--- src/rtl/cp0_reg.sv ---
// MIPS CP0 register file: Status, Cause, EPC, BadVAddr and optional Count/Compare timer.
// Define CP0_TIMER_EN to build the Count/Compare timer; otherwise both read 0 and timer_int_o is 0.
module cp0_reg (
  input  logic        clk,
  input  logic        rst,
  input  logic        re_i,
  input  logic [4:0]  raddr_i,
  output logic [31:0] data_o,
  input  logic        we_i,
  input  logic [4:0]  waddr_i,
  input  logic [31:0] wdata_i,
  input  logic [5:0]  int_i,
  input  logic        exc_req_i,
  input  logic [4:0]  exc_code_i,
  input  logic [31:0] exc_pc_i,
  input  logic        exc_in_delay_i,
  input  logic [31:0] exc_badvaddr_i,
  input  logic        eret_i,
  output logic [31:0] status_o,
  output logic [31:0] cause_o,
  output logic [31:0] epc_o,
  output logic        int_req_o,
  output logic        timer_int_o
);

  localparam logic [4:0] REG_BADVADDR = 5'd8;
  localparam logic [4:0] REG_COUNT    = 5'd9;
  localparam logic [4:0] REG_COMPARE  = 5'd11;
  localparam logic [4:0] REG_STATUS   = 5'd12;
  localparam logic [4:0] REG_CAUSE    = 5'd13;
  localparam logic [4:0] REG_EPC      = 5'd14;

  logic [7:0]  im;
  logic        exl;
  logic        ie;
  logic        bd;
  logic [5:0]  ip_hw;
  logic [1:0]  ip_sw;
  logic [4:0]  exc_code;
  logic [31:0] epc;
  logic [31:0] badvaddr;
  logic [31:0] count;
  logic [31:0] compare;
  logic        timer_pend;

  logic wr_status, wr_cause, wr_epc;
  assign wr_status = we_i && (waddr_i == REG_STATUS);
  assign wr_cause  = we_i && (waddr_i == REG_CAUSE);
  assign wr_epc    = we_i && (waddr_i == REG_EPC);

  // Status: exception beats ERET beats MTC0 on EXL; IM/IE only see MTC0
  always_ff @(posedge clk or posedge rst) begin
    if (rst) begin
      im  <= '0;
      exl <= 1'b0;
      ie  <= 1'b0;
    end else begin
      if (wr_status) begin
        im <= wdata_i[15:8];
        ie <= wdata_i[0];
      end
      if (exc_req_i)
        exl <= 1'b1;
      else if (eret_i)
        exl <= 1'b0;
      else if (wr_status)
        exl <= wdata_i[1];
    end
  end

  // Cause, EPC, BadVAddr; nested exceptions (EXL already set) keep EPC and BD
  always_ff @(posedge clk or posedge rst) begin
    if (rst) begin
      bd       <= 1'b0;
      ip_hw    <= '0;
      ip_sw    <= '0;
      exc_code <= '0;
      epc      <= '0;
      badvaddr <= '0;
    end else begin
      ip_hw <= {int_i[5] | timer_pend, int_i[4:0]};
      if (wr_cause)
        ip_sw <= wdata_i[9:8];
      if (exc_req_i)
        exc_code <= exc_code_i;
      if (exc_req_i && !exl) begin
        bd  <= exc_in_delay_i;
        epc <= exc_in_delay_i ? (exc_pc_i - 32'd4) : exc_pc_i;
      end else if (wr_epc) begin
        epc <= wdata_i;
      end
      if (exc_req_i && ((exc_code_i == 5'h04) || (exc_code_i == 5'h05)))
        badvaddr <= exc_badvaddr_i;
    end
  end

`ifdef CP0_TIMER_EN
  logic tick;
  logic wr_count, wr_compare;
  assign wr_count   = we_i && (waddr_i == REG_COUNT);
  assign wr_compare = we_i && (waddr_i == REG_COMPARE);

  // Count advances on every second clock; a software write restarts the half-rate phase
  always_ff @(posedge clk or posedge rst) begin
    if (rst) begin
      count      <= '0;
      compare    <= '0;
      tick       <= 1'b0;
      timer_pend <= 1'b0;
    end else begin
      if (wr_count) begin
        count <= wdata_i;
        tick  <= 1'b0;
      end else begin
        tick <= ~tick;
        if (tick)
          count <= count + 32'd1;
      end
      if (wr_compare)
        compare <= wdata_i;
      if (wr_compare)
        timer_pend <= 1'b0;
      else if ((count == compare) && (compare != '0))
        timer_pend <= 1'b1;
    end
  end
`else
  assign count      = '0;
  assign compare    = '0;
  assign timer_pend = 1'b0;
`endif

  assign status_o    = {9'b0, 1'b1, 6'b0, im, 6'b0, exl, ie};
  assign cause_o     = {bd, 15'b0, ip_hw, ip_sw, 1'b0, exc_code, 2'b0};
  assign epc_o       = epc;
  assign timer_int_o = timer_pend;
  assign int_req_o   = !rst && ie && !exl && (|({ip_hw, ip_sw} & im));

  always_comb begin
    data_o = '0;
    if (re_i && !rst) begin
      case (raddr_i)
        REG_BADVADDR: data_o = badvaddr;
        REG_COUNT:    data_o = count;
        REG_COMPARE:  data_o = compare;
        REG_STATUS:   data_o = status_o;
        REG_CAUSE:    data_o = cause_o;
        REG_EPC:      data_o = epc;
        default:      data_o = '0;
      endcase
    end
  end

endmodule
--- config.mk ---
export PLATFORM = ihp-sg13g2
export DESIGN_NAME = cp0_reg
export DESIGN_NICKNAME = d
export VERILOG_FILES = /design/src/rtl/cp0_reg.sv
export SDC_FILE = /design/constraint.sdc
export NUM_CORES = 1
export LEC_CHECK = 0
export BUFFER_PORTS_ARGS = -buffer_cell sg13g2_buf_1
export CAP_MARGIN = 20
export CORE_ASPECT_RATIO = 1.1
export CORE_MARGIN = 20
export CORE_UTILIZATION = 44
export DETAILED_ROUTE_END_ITERATION = 16
export GPL_TIMING_DRIVEN = 0
export PLACE_DENSITY = 0.8
export SYNTH_ARGS = -nofsm -noshare
export SYNTH_HDL_FRONTEND = slang
export SYNTH_SLANG_ARGS = --single-unit
--- constraint.sdc ---
create_clock -name clk -period 2.15 [get_ports clk]
set_input_delay 0.215 -clock clk [delete_from_list [all_inputs] [get_ports clk]]
set_output_delay 0.215 -clock clk [all_outputs]
set_load 0.02 [all_outputs]
==> Yosys cells after proc, flatten, opt, wreduce, memory -nomap -nowiden <==
Index checks and enable logic that the tools add are counted.
{ "totals": {"register_bits": 88, "inputBits": 124, "output_inout_bits": 130, "wordCells": 43} }
{ "classes": {"add_sub_neg": 1, "n_eq_ne": 9, "n_mux": 8, "bitwise": 1, "reduce_logical": 15} }
{ "op_table": {"columns": ["operator", "count"], "rows": [
  ["$mux 32", 4],
  ["$pmux 32 s4", 1],
  ["$eq 5x4->1 const B", 7],
  ["$sub 32x3->32 const B", 1],
  ["$eq 5x3->1 const B", 2],
  ["$logic_and 1x1->1", 9],
  ["$and 8x8->8", 1],
  ["$reduce_or 8->1", 1],
  ["$mux 1", 3],
  ["$reduce_bool 3->1", 1],
  ["$logic_not 1->1", 2],
  ["$reduce_bool 2->1", 1],
  ["$logic_or 1x1->1", 1]
]} }

==> Logic depth before layout (Yosys ltp) <==
Gate-level depths: netlist of run 1.
{ "depth": {"ltp_word": 5, "ltp_mapped": 7} }

==> Worst setup path after synthesis of run 1 <==
No wires, ideal clock.
{ "synth_timing": {"path_kind": "input to output", "from": "in rst", "to": "out data_o[14]", "t_arrival_ns": 2.214, "path_slack_ns": -0.279, "cell_stages": 4, "n_path_buf": 1, "cell_sequence": "inv_1 nand2_1 buf_1 a21oi_1"} }
{ "synth_via": {"elab_chain_cells": 3} }
{ "synth_lines": {"columns": ["item", "line", "rtl"], "rows": [
  ["start: declaration", "5", "input logic rst,"],
  ["$logic_not 1->1", "141", "if (re_i && !rst) begin"],
  ["$logic_and 1x1->1", "141", null],
  ["$mux 32", "141", null],
  ["end: declaration", "8", "output logic [31:0] data_o,"]
]} }
Every way passes these cells.

==> Worst setup path in the final report of run 1 <==
Same ends and word-level chain as after synthesis.

==> results.cfg, run 1 <==
[status]
violations = fanout limit
status = finished, violations left

[route]
postRouteAntennaNets = 0
drc = 0
drt-total-wl_microns = 26900
dr.pass1.iters = 4
viasPerCell = 5.814
num_vias = 4895
wl_per_cell_microns = 31.94
first_iter_violations = 312

[clock_network]
clock-sinks = 88
cts_tree = built
clockRootBuffer = buf_8
cts.path.max_buffers = 2
postCtsSetupRepairBufs = 0
clk_pin_slew_ps = 30
cts_made_buffers = 17
cts_max_level = 4
clk_latency_ps = 290

[power]
finalPower_mw = 5.062
power_density_nw_per_um2 = 417.2
leakage_nw = 575.8
ir_drop_uv = 14000

[cells_and_area]
fin_nets = 960
area_growth_pct = 32.57
final_cells = 842
final_area_sq_um = 12130
layout_common_cells = buf_1 (317), dfrbpq_1 (88), mux2_1 (85)
drive_gt1_share_pct = 4.869
num_antenna_cells = 0
final_common_cell = buf_1
multiInputGateArea_sq_um = 4182
regArea_sq_um = 4311
fillCellCount = 1094

[grt]
grt_antenna_before_repair = 0
gr-usage-all-layers_pct = 10.72
first_global_vias = 5124
grt_max_degree = 17
overflow = 0
grt_pass1_wl_microns = 39050

[synth]
yosys.area_share.simple_pct = 15.09
synth_warnings = 1
synth_comb_area_leader = multiplexers
synth-xor-area-share_pct = 4.441
synth_seq_cells = 88
synth.avg_cell_area_sq_um = 17.53
ys_seq_area_share_pct = 47.11
syn_inst = 522
synthMuxAreaShare_pct = 16.85
synth_cell_types = 35
mappedNetlistArea_sq_um = 9152
synth_compound_area_share_pct = 9.308

[hold_path]
min_from = int_i[1]
whs_path_depth = 1
hold_path_class = in -> reg
hold-path-endpoint = ip_hw[1]

[timing]
fin_skew_ps = 3.879
fin_setup_tns_ps = 0
slew_violations = 0
fin_crit_ps = 1769
fin_crit_sh_pct = 82.28
worst_pin_slew_ps = 277.8
max_freq_ghz = 0.5653
setup_violations = 0
relSlewSlack_pct = 88.92
hold_viol = 0
fin_hold_ws_ps = 21.95
drv_fanout = 1
rsz0062_at_grt = no

[floorplan]
core_area_sq_um = 20240
taps = 0
io_pins = 254
row_count = 39
die_y_microns = 191.3
fp.dieArea_sq_um = 33950
die_w_microns = 177.5
initial_core_util_pct = 45.22

[setup_path]
critPathCaptureType = output pin
r2r-end = epc_o[0]
critical_path.reg2reg.startpoint = exl
worst_path_most_repeated_cell = buf_1
cp_max_fo = 8
critPathLaunchType = input pin
worstSetupPathType = in -> out
crit_required_ps = 1930
max_stage_delay_ps = 240
r2r_cells = 5
critical_path_arrival_ps = 1550
critical-path-slowest-cell = buf_1
path_cells = buf_1, inv_2, buf_1, buf_1, nand2_1, buf_1, buf_1, a21oi_1, buf_1
r2r_slack_ps = 930

[placement]
dpl.cell_count = 812
place.gp.congestion = 0.6004
dp_hpwl_microns = 22750
place.port_buffers = 209
dpl-instance-area_sq_um = 11260

[job]
maxCapViolCount = 0
==> metal layers <==
| metal | GRT usage (%) | wire length [microns] | vias to the layer above |
|---|---|---|---|
| Metal3 | 16.19 | 11340 | 163 |
| Metal4 | 0.4679 | 1356 | 0 |
| Metal5 | 0 | 0 | - |
| Metal1 | - | - | 2473 |
| Metal2 | 27.59 | 14200 | 2259 |
==> cell families after synthesis <==
kind of cell	Yosys count
xor gates and xnor gates	28
muxes	85
DFF	88
AOI/OAI and AO/OA	83
buffers and inverters	84
and+or+nand+nor	152
other	2
==> worst max-delay path by stage <==
stage | slack, ps | cells after the start | start | end
3_5_place_dp | 380 | 9 | rst | data_o[22]
2_1_floorplan | 450 | 4 | rst | data_o[14]
6_report | 380 | 9 | rst | data_o[14]
5_1_grt | 260 | 9 | rst | data_o[14]
3_3_place_gp | -230 | 6 | rst | data_o[14]
4_1_cts | 380 | 9 | rst | data_o[22]
==> cell usage after synthesis, drive strengths merged <==
library cell	count	share of area, %
dfrbpq	88	47
nor2	45	3.6
nand4	4	0.48
xnor2	25	4.0
or2	3	0.30
mux2	85	17
nor3	15	1.7
inv	5	0.30
and3	2	0.28
nand3b	2	0.28
and4	1	0.16
and2	10	0.99
nor2b	4	0.44
nor4	15	2.4
nand3	5	0.50
xor2	3	0.48
nand2	37	3.0
tiehi	1	0.079
or3	2	0.28
a22oi	27	3.2
or4	1	0.16
tielo	1	0.079
a21oi	30	3.0
a221oi	8	1.3
o21ai	16	1.6
buf	79	6.7
nand2b	6	0.59
a21o	2	0.28
==> registers in the layout (all words and copies together) (netlist names) <==
register	flops
bd	1
badvaddr	32
ip_sw	2
exl	1
exc_code	5
ip_hw	6
ie	1
im	8
epc_o	32
==> worst max-delay path, delay by kind of cell <==
| kind | cells | cell delay (ps) |
|---|---|---|
| AO/OA/AOI/OAI | 1 | 100 |
| buffers and inverters | 7 | 990 |
| AND/OR/NAND/NOR | 1 | 240 |
==> repair_timing <==
item                      CTS  global route
resized for setup           0             0
hold endpoints to repair    5             0
hold buffers                5             0
==> power breakdown <==
| group | switching [mW] | internal, mW | total (mW) |
|---|---|---|---|
| sequential | 0.149 | 2.57 | 2.72 |
| clock | 0.516 | 1.12 | 1.64 |
| combinational | 0.388 | 0.311 | 0.699 |
| total | 1.05 | 4.01 | 5.06 |
==> metrics by stage <==
step                setup slack (ps)  utilization (%)
floorplan                      454.6                -
global placement              -233.2            54.12
detailed placement             377.0            55.63
CTS                            378.1            59.95
global route                   258.6            59.95
finish                         380.9            59.95
==> final cells by class <==
| class | count | area share (%) |
|---|---|---|
| Multi-Input combinational cell | 348 | 34.47 |
| Inverter | 5 | 0.2393 |
| Sequential cell | 88 | 35.53 |
| Buffer | 79 | 5.084 |
| Tie cell | 41 | 2.453 |
| Clock inverter | 8 | 0.3589 |
| Timing Repair Buffer | 256 | 15.69 |
| Clock buffer | 17 | 6.176 |
(Power assumes the default switching activity.)
==> inputs of run 2 (changes only) <==
Settings changed: ABC_AREA from default to 1.
Clock period 2.15 ns to 1.4 ns, I/O delays scaled along.
==> run 2 against run 1 <==
Against the previous run:
- the flow still finishes with violations (fanout limit)
- power increased by 53%
- global-route usage increased by 0.59 points
- clock power rose by 54%
- largest cell class unchanged
- combinational power rose by 47%
- largest power group unchanged
- highest routed layer is now Metal5
- sequential cell count did not move
- critical path depth is 1 higher
- clock skew down 1.7 ps
- first-iteration DRC count grew 0.96%
==> results.cfg, run 2 <==
[setup_path]
critPathCaptureType = output pin
cp_max_fo = 8
path_cells = buf_1, nor2_1, nand2_1, nor2_2, buf_1, buf_1, buf_4, a22oi_1, nor2_1, buf_1
cp.depth = 10
r2r_cells = 8
worstSetupPathType = in -> out
worst_path_most_repeated_cell = buf_1
crit_required_ps = 1260
critical-path-slowest-cell = buf_4
r2r_slack_ps = 140
crit_buf_inv = 5
critical_path_arrival_ps = 1180
critPathLaunchType = input pin
max_stage_delay_ps = 140
path_delay_family = buffers and inverters

[synth]
synth_seq_cells = 88
synth.most_common_cell = dfrbpq_1
synth_warnings = 1
post-synth-top-area-cell = dfrbpq_1
netlist.area_leader.share_pct = 47.28
syn_inst = 602
synth_common_cells = dfrbpq_1 (88), nand2_1 (87), buf_1 (58)
ys_seq_area_share_pct = 47.28
synth.avg_cell_area_sq_um = 15.15
ys.flop_type = dfrbpq_1
synth_area_leaders = dfrbpq_1 (47%), mux2_1 (8.2%), nand2_1 (6.9%)
mappedNetlistArea_sq_um = 9119
synth_cell_types = 31

[cells_and_area]
fin_nets = 1045
drive_gt1_share_pct = 8.954
area_growth_pct = 34.14
final_common_cell = buf_1
layout_common_cells = buf_1 (295), dfrbpq_1 (88), nand2_1 (86)
final_cells = 927
num_antenna_cells = 0

[grt]
grt_pass1_wl_microns = 41640
first_global_vias = 5588
gr-usage-metal2_pct = 27.71
grt_util_metal4_pct = 0.1877
overflow = 0
grt_antenna_before_repair = 0
grt_max_degree = 17
grt_busiest_layer = Metal2
metal3_usage_pct = 18.40
gr-usage-all-layers_pct = 11.31

[timing]
hold_viol = 0
drv_fanout = 1
relSlewSlack_pct = 86.74
setup_violations = 0
max_freq_ghz = 0.7583
fin_skew_ps = 2.202
fin_crit_ps = 1319
fin_crit_sh_pct = 94.20
worst_pin_slew_ps = 332.5
rsz0062_at_grt = no
slew_violations = 0
fin_setup_tns_ps = 0

[status]
status = finished, violations left
violations = fanout limit

[placement]
place.gp.congestion = 0.6129
place.port_buffers = 211
dp_hpwl_microns = 24010
dpl.cell_count = 893

[power]
ir_drop_uv = 10480
leakage_nw = 567.3
power_density_nw_per_um2 = 634.0
finalPower_mw = 7.756

[floorplan]
taps = 0
initial_core_util_pct = 45.22
row_count = 39
die_y_microns = 191.0
io_pins = 254
core_area_sq_um = 20170
die_w_microns = 177.3
fp.dieArea_sq_um = 33860

[clock_network]
clockRootBuffer = buf_8
clk_latency_ps = 290
cts.path.max_buffers = 2
clock-sinks = 88
cts_tree = built
clk_pin_slew_ps = 30
cts_made_buffers = 17
cts_max_level = 4

[route]
dr.pass1.iters = 4
postRouteAntennaNets = 0
drt-total-wl_microns = 28550
drc = 0
num_vias = 5300
viasPerCell = 5.717
first_iter_violations = 315
wl_per_cell_microns = 30.80

[hold_path]
hold_path_class = in -> reg
whs_path_depth = 3

[job]
maxCapViolCount = 0
run 2: kinds of logic after synthesis:
logic type	Yosys count	synth area share, %
XOR/XNOR	4	0.6368
AO/OA/AOI/OAI	143	15.78
multiplexers	41	8.159
buffers and inverters	109	8.458
other	2	0.1592
AND/OR/NAND/NOR	215	19.52
flip-flops	88	47.28
run 2: final cells by class:
type,count,area [sq um]
multi-input combinational,403,4033
inverter,36,208.7
sequential,88,4311
buffer,73,569.7
timing repair buffer,261,2019
clock inverter,8,43.55
tie,41,297.6
clock buffer,17,749.3
fill,1093,7934
run 2: per-stage QoR:
| step | hold slack (ps) | setup WS (ps) | utilization (%) | cell area [sq um] |
|---|---|---|---|---|
| after floorplan | 172.2 | 234.5 | - | 9408 |
| after global routing | 0.3647 | 2.097 | 60.66 | 12230 |
| after global placement | 224.1 | -215.0 | 54.24 | 10940 |
| after detailed placement | 223.9 | -437.0 | 55.72 | 11240 |
| after CTS | 1.253 | 14.99 | 60.27 | 12150 |
| final | 29.25 | 81.24 | 60.66 | 12230 |
run 2: repair_timing:
action                     4_1_cts  5_1_grt
setup endpoints to repair       32       45
hold buffers                     6        2
setup buffers                    0        2
hold endpoints to repair         6        2
gates resized for setup         11       12
run 2: routing by layer:
layer	routed length, microns	up-vias
Metal5	25	-
Metal4	1452	3
Metal3	13100	171
Metal2	13970	2453
Metal1	-	2673
run 2: worst min-delay path: cells and delay by family:
kind / cells / cell delay, ps
AND/OR/NAND/NOR: 1 / 30
buffers and inverters: 1 / 50
AO/OA/AOI/OAI: 1 / 50
run 2: power by group:
group / internal [mW] / switching [mW] / total, mW
clock: 1.73 / 0.801 / 2.53
sequential: 3.96 / 0.237 / 4.19
combinational: 0.434 / 0.599 / 1.03
run 2: final timing paths:
path	start	endpoint
worst min register to register	ie	ie
worst max register to register	exl	epc_o[8]
worst max-delay path	raddr_i[0]	data_o[23]
max in group asynchronous	rst	epc_o[8]
min in group asynchronous	rst	exc_code[2]
worst min-delay path	wdata_i[24]	epc_o[24]
==> inputs of run 3 (changes only) <==
Settings changed: ABC_AREA 1 to 0.
==> run 3 against run 2 <==
Against the previous run:
- the run ends with fanout limit, setup timing unresolved
- clock power about the same
- cell count decreased by 7.6%
- via count decreased by 5.1%
- power increased by 0.67%
- count of clock-buffer cells in the layout unchanged
- wire length decreased by 4.1%
- global-route usage decreased by 0.64 points
- die area increased by 0.28%
- register-to-register slack improved by 60 ps
- hold slack improved by 7.2 ps
- design area increased by 1.5%
- largest cell class unchanged
==> results.cfg, run 3 (synthesis results as in run 1) <==
[route]
wl_metal4_microns = 1523
wl_metal2_microns = 14350
first_iter_violations = 320
drt-total-wl_microns = 27370
drc = 0
dr.pass1.iters = 4
route.metal3.wl_microns = 11500
postRouteAntennaNets = 0
num_vias = 5028
wl_per_cell_microns = 31.93
viasPerCell = 5.867

[timing]
relSlewSlack_pct = 88.77
hold_viol = 0
fin_crit_sh_pct = 100.8
slew_violations = 0
setup_violations = 1
worst_slack_ps = -11.54
fin_crit_ps = 1412
worst_pin_slew_ps = 281.5
drv_fanout = 1
max_freq_ghz = 0.7084
fin_skew_ps = 10.36

[power]
p_sw_mw = 1.627
ir_drop_uv = 11620
power_density_nw_per_um2 = 628.5
finalPower_mw = 7.807
internal_power_mw = 6.180
leakage_nw = 568.0
combinationalPowerShare_pct = 14.1
seqPwrFrac_pct = 53.6
switching_share_pct = 20.84
clkPwrFrac_pct = 32.3

[cells_and_area]
final_cells = 857
layout_common_cells = buf_1 (302), dfrbpq_1 (88), mux2_1 (85)
num_antenna_cells = 0
area_growth_pct = 35.73
drive_gt1_share_pct = 7.235
final_common_cell = buf_1
fillCellCount = 1055
fin_nets = 975

[status]
status = finished, violations left
violations = fanout limit, setup timing

[floorplan]
die_w_microns = 177.5
die_y_microns = 191.3
initial_core_util_pct = 45.22
taps = 0
io_pins = 254
core_area_sq_um = 20240
fp.dieArea_sq_um = 33950
row_count = 39

[setup_path]
critPathLaunchType = input pin
crit_required_ps = 1260
worstSetupPathType = in -> out
critPathCaptureType = output pin
cp_max_fo = 8
critical_path_arrival_ps = 1270

[clock_network]
cts.path.max_buffers = 2
cts_made_buffers = 17
cts_max_level = 4
cts_tree = built
clock-sinks = 88
clk_latency_ps = 300
clk_pin_slew_ps = 30
clockRootBuffer = buf_8

[grt]
grt_max_degree = 17
first_global_vias = 5223
grt_antenna_before_repair = 0
gr-usage-all-layers_pct = 10.67
overflow = 0
grt_pass1_wl_microns = 38660

[placement]
place_ws_ps = -381.4
dpl.cell_count = 813
place.gp.congestion = 0.6011
dp_hpwl_microns = 22650
place.port_buffers = 209

[job]
maxCapViolCount = 0

[hold_path]
hold_path_class = in -> reg
-- run 3: path summary, 6_finish.rpt --
path                              start      endpoint  slack, ps  cells after the start
min reg2reg                badvaddr[29]  badvaddr[29]        320                      1
min in group asynchronous           rst  badvaddr[28]        120                      2
max                          raddr_i[2]    data_o[10]        -10                      8
max reg2reg                         exl      epc_o[0]        200                      5
min                         exc_pc_i[0]      epc_o[0]         40                      2
max in group asynchronous           rst      epc_o[2]        390                      6
-- run 3: final cells by class --
type / count / area, sq um / area share [%]
multi-input cells: 348 / 4199 / 33.80
repair buffers: 272 / 2177 / 17.53
plain buffers: 78 / 611.5 / 4.923
tie cells: 41 / 297.6 / 2.396
clock buffers: 17 / 749.3 / 6.033
inverters: 5 / 32.66 / 0.2629
flip-flops and latches: 88 / 4311 / 34.71
clock inverters: 8 / 43.55 / 0.3506
-- run 3: what timing repair did --
| action | 4_1_cts | 5_1_grt |
|---|---|---|
| resized for setup | 13 | 10 |
| setup buffers | 1 | 3 |
| setup endpoints to repair | 32 | 24 |
| pin swaps | 1 | 2 |
| hold endpoints to repair | 6 | 12 |
| hold buffers | 6 | 12 |
-- run 3: per-layer routing --
metal,global-route usage (%),vias up,part of all wire [%]
Metal3,16.16,195,42
Metal4,0.7219,0,5.6
Metal5,0,-,0
Metal1,-,2496,-
Metal2,27.14,2337,52
-- run 3: per-stage QoR --
step                      instance area (sq um)  hold WS (ps)  utilization [%]  setup TNS, ps
after detailed placement                  11270         223.9            55.68         -10980
after floorplan                            9440         172.2                -              0
after CTS                                 12180         13.32            60.19              0
after global routing                      12420         4.278            61.38         -52.52
final                                     12420         36.49            61.38         -11.54
after global placement                    10960         224.2            54.14          -7692
-- run 3: power groups by stage --
stage	Clock (mW)	Sequential (mW)	Combinational [mW]
5_1_grt	2.64	4.23	1.20
4_1_cts	2.53	4.19	1.06
3_3_place_gp	0	4.20	1.01
3_5_place_dp	0	4.21	1.04
2_1_floorplan	0	4.26	0.529
6_report	2.52	4.19	1.10
-- run 3: critical path, cell delays in order --
cell,delay [ps]
buf_2,110
nand3_1,110
nor3_2,210
buf_2,160
buf_2,140
a221oi_1,160
a21oi_1,110
buf_2,120
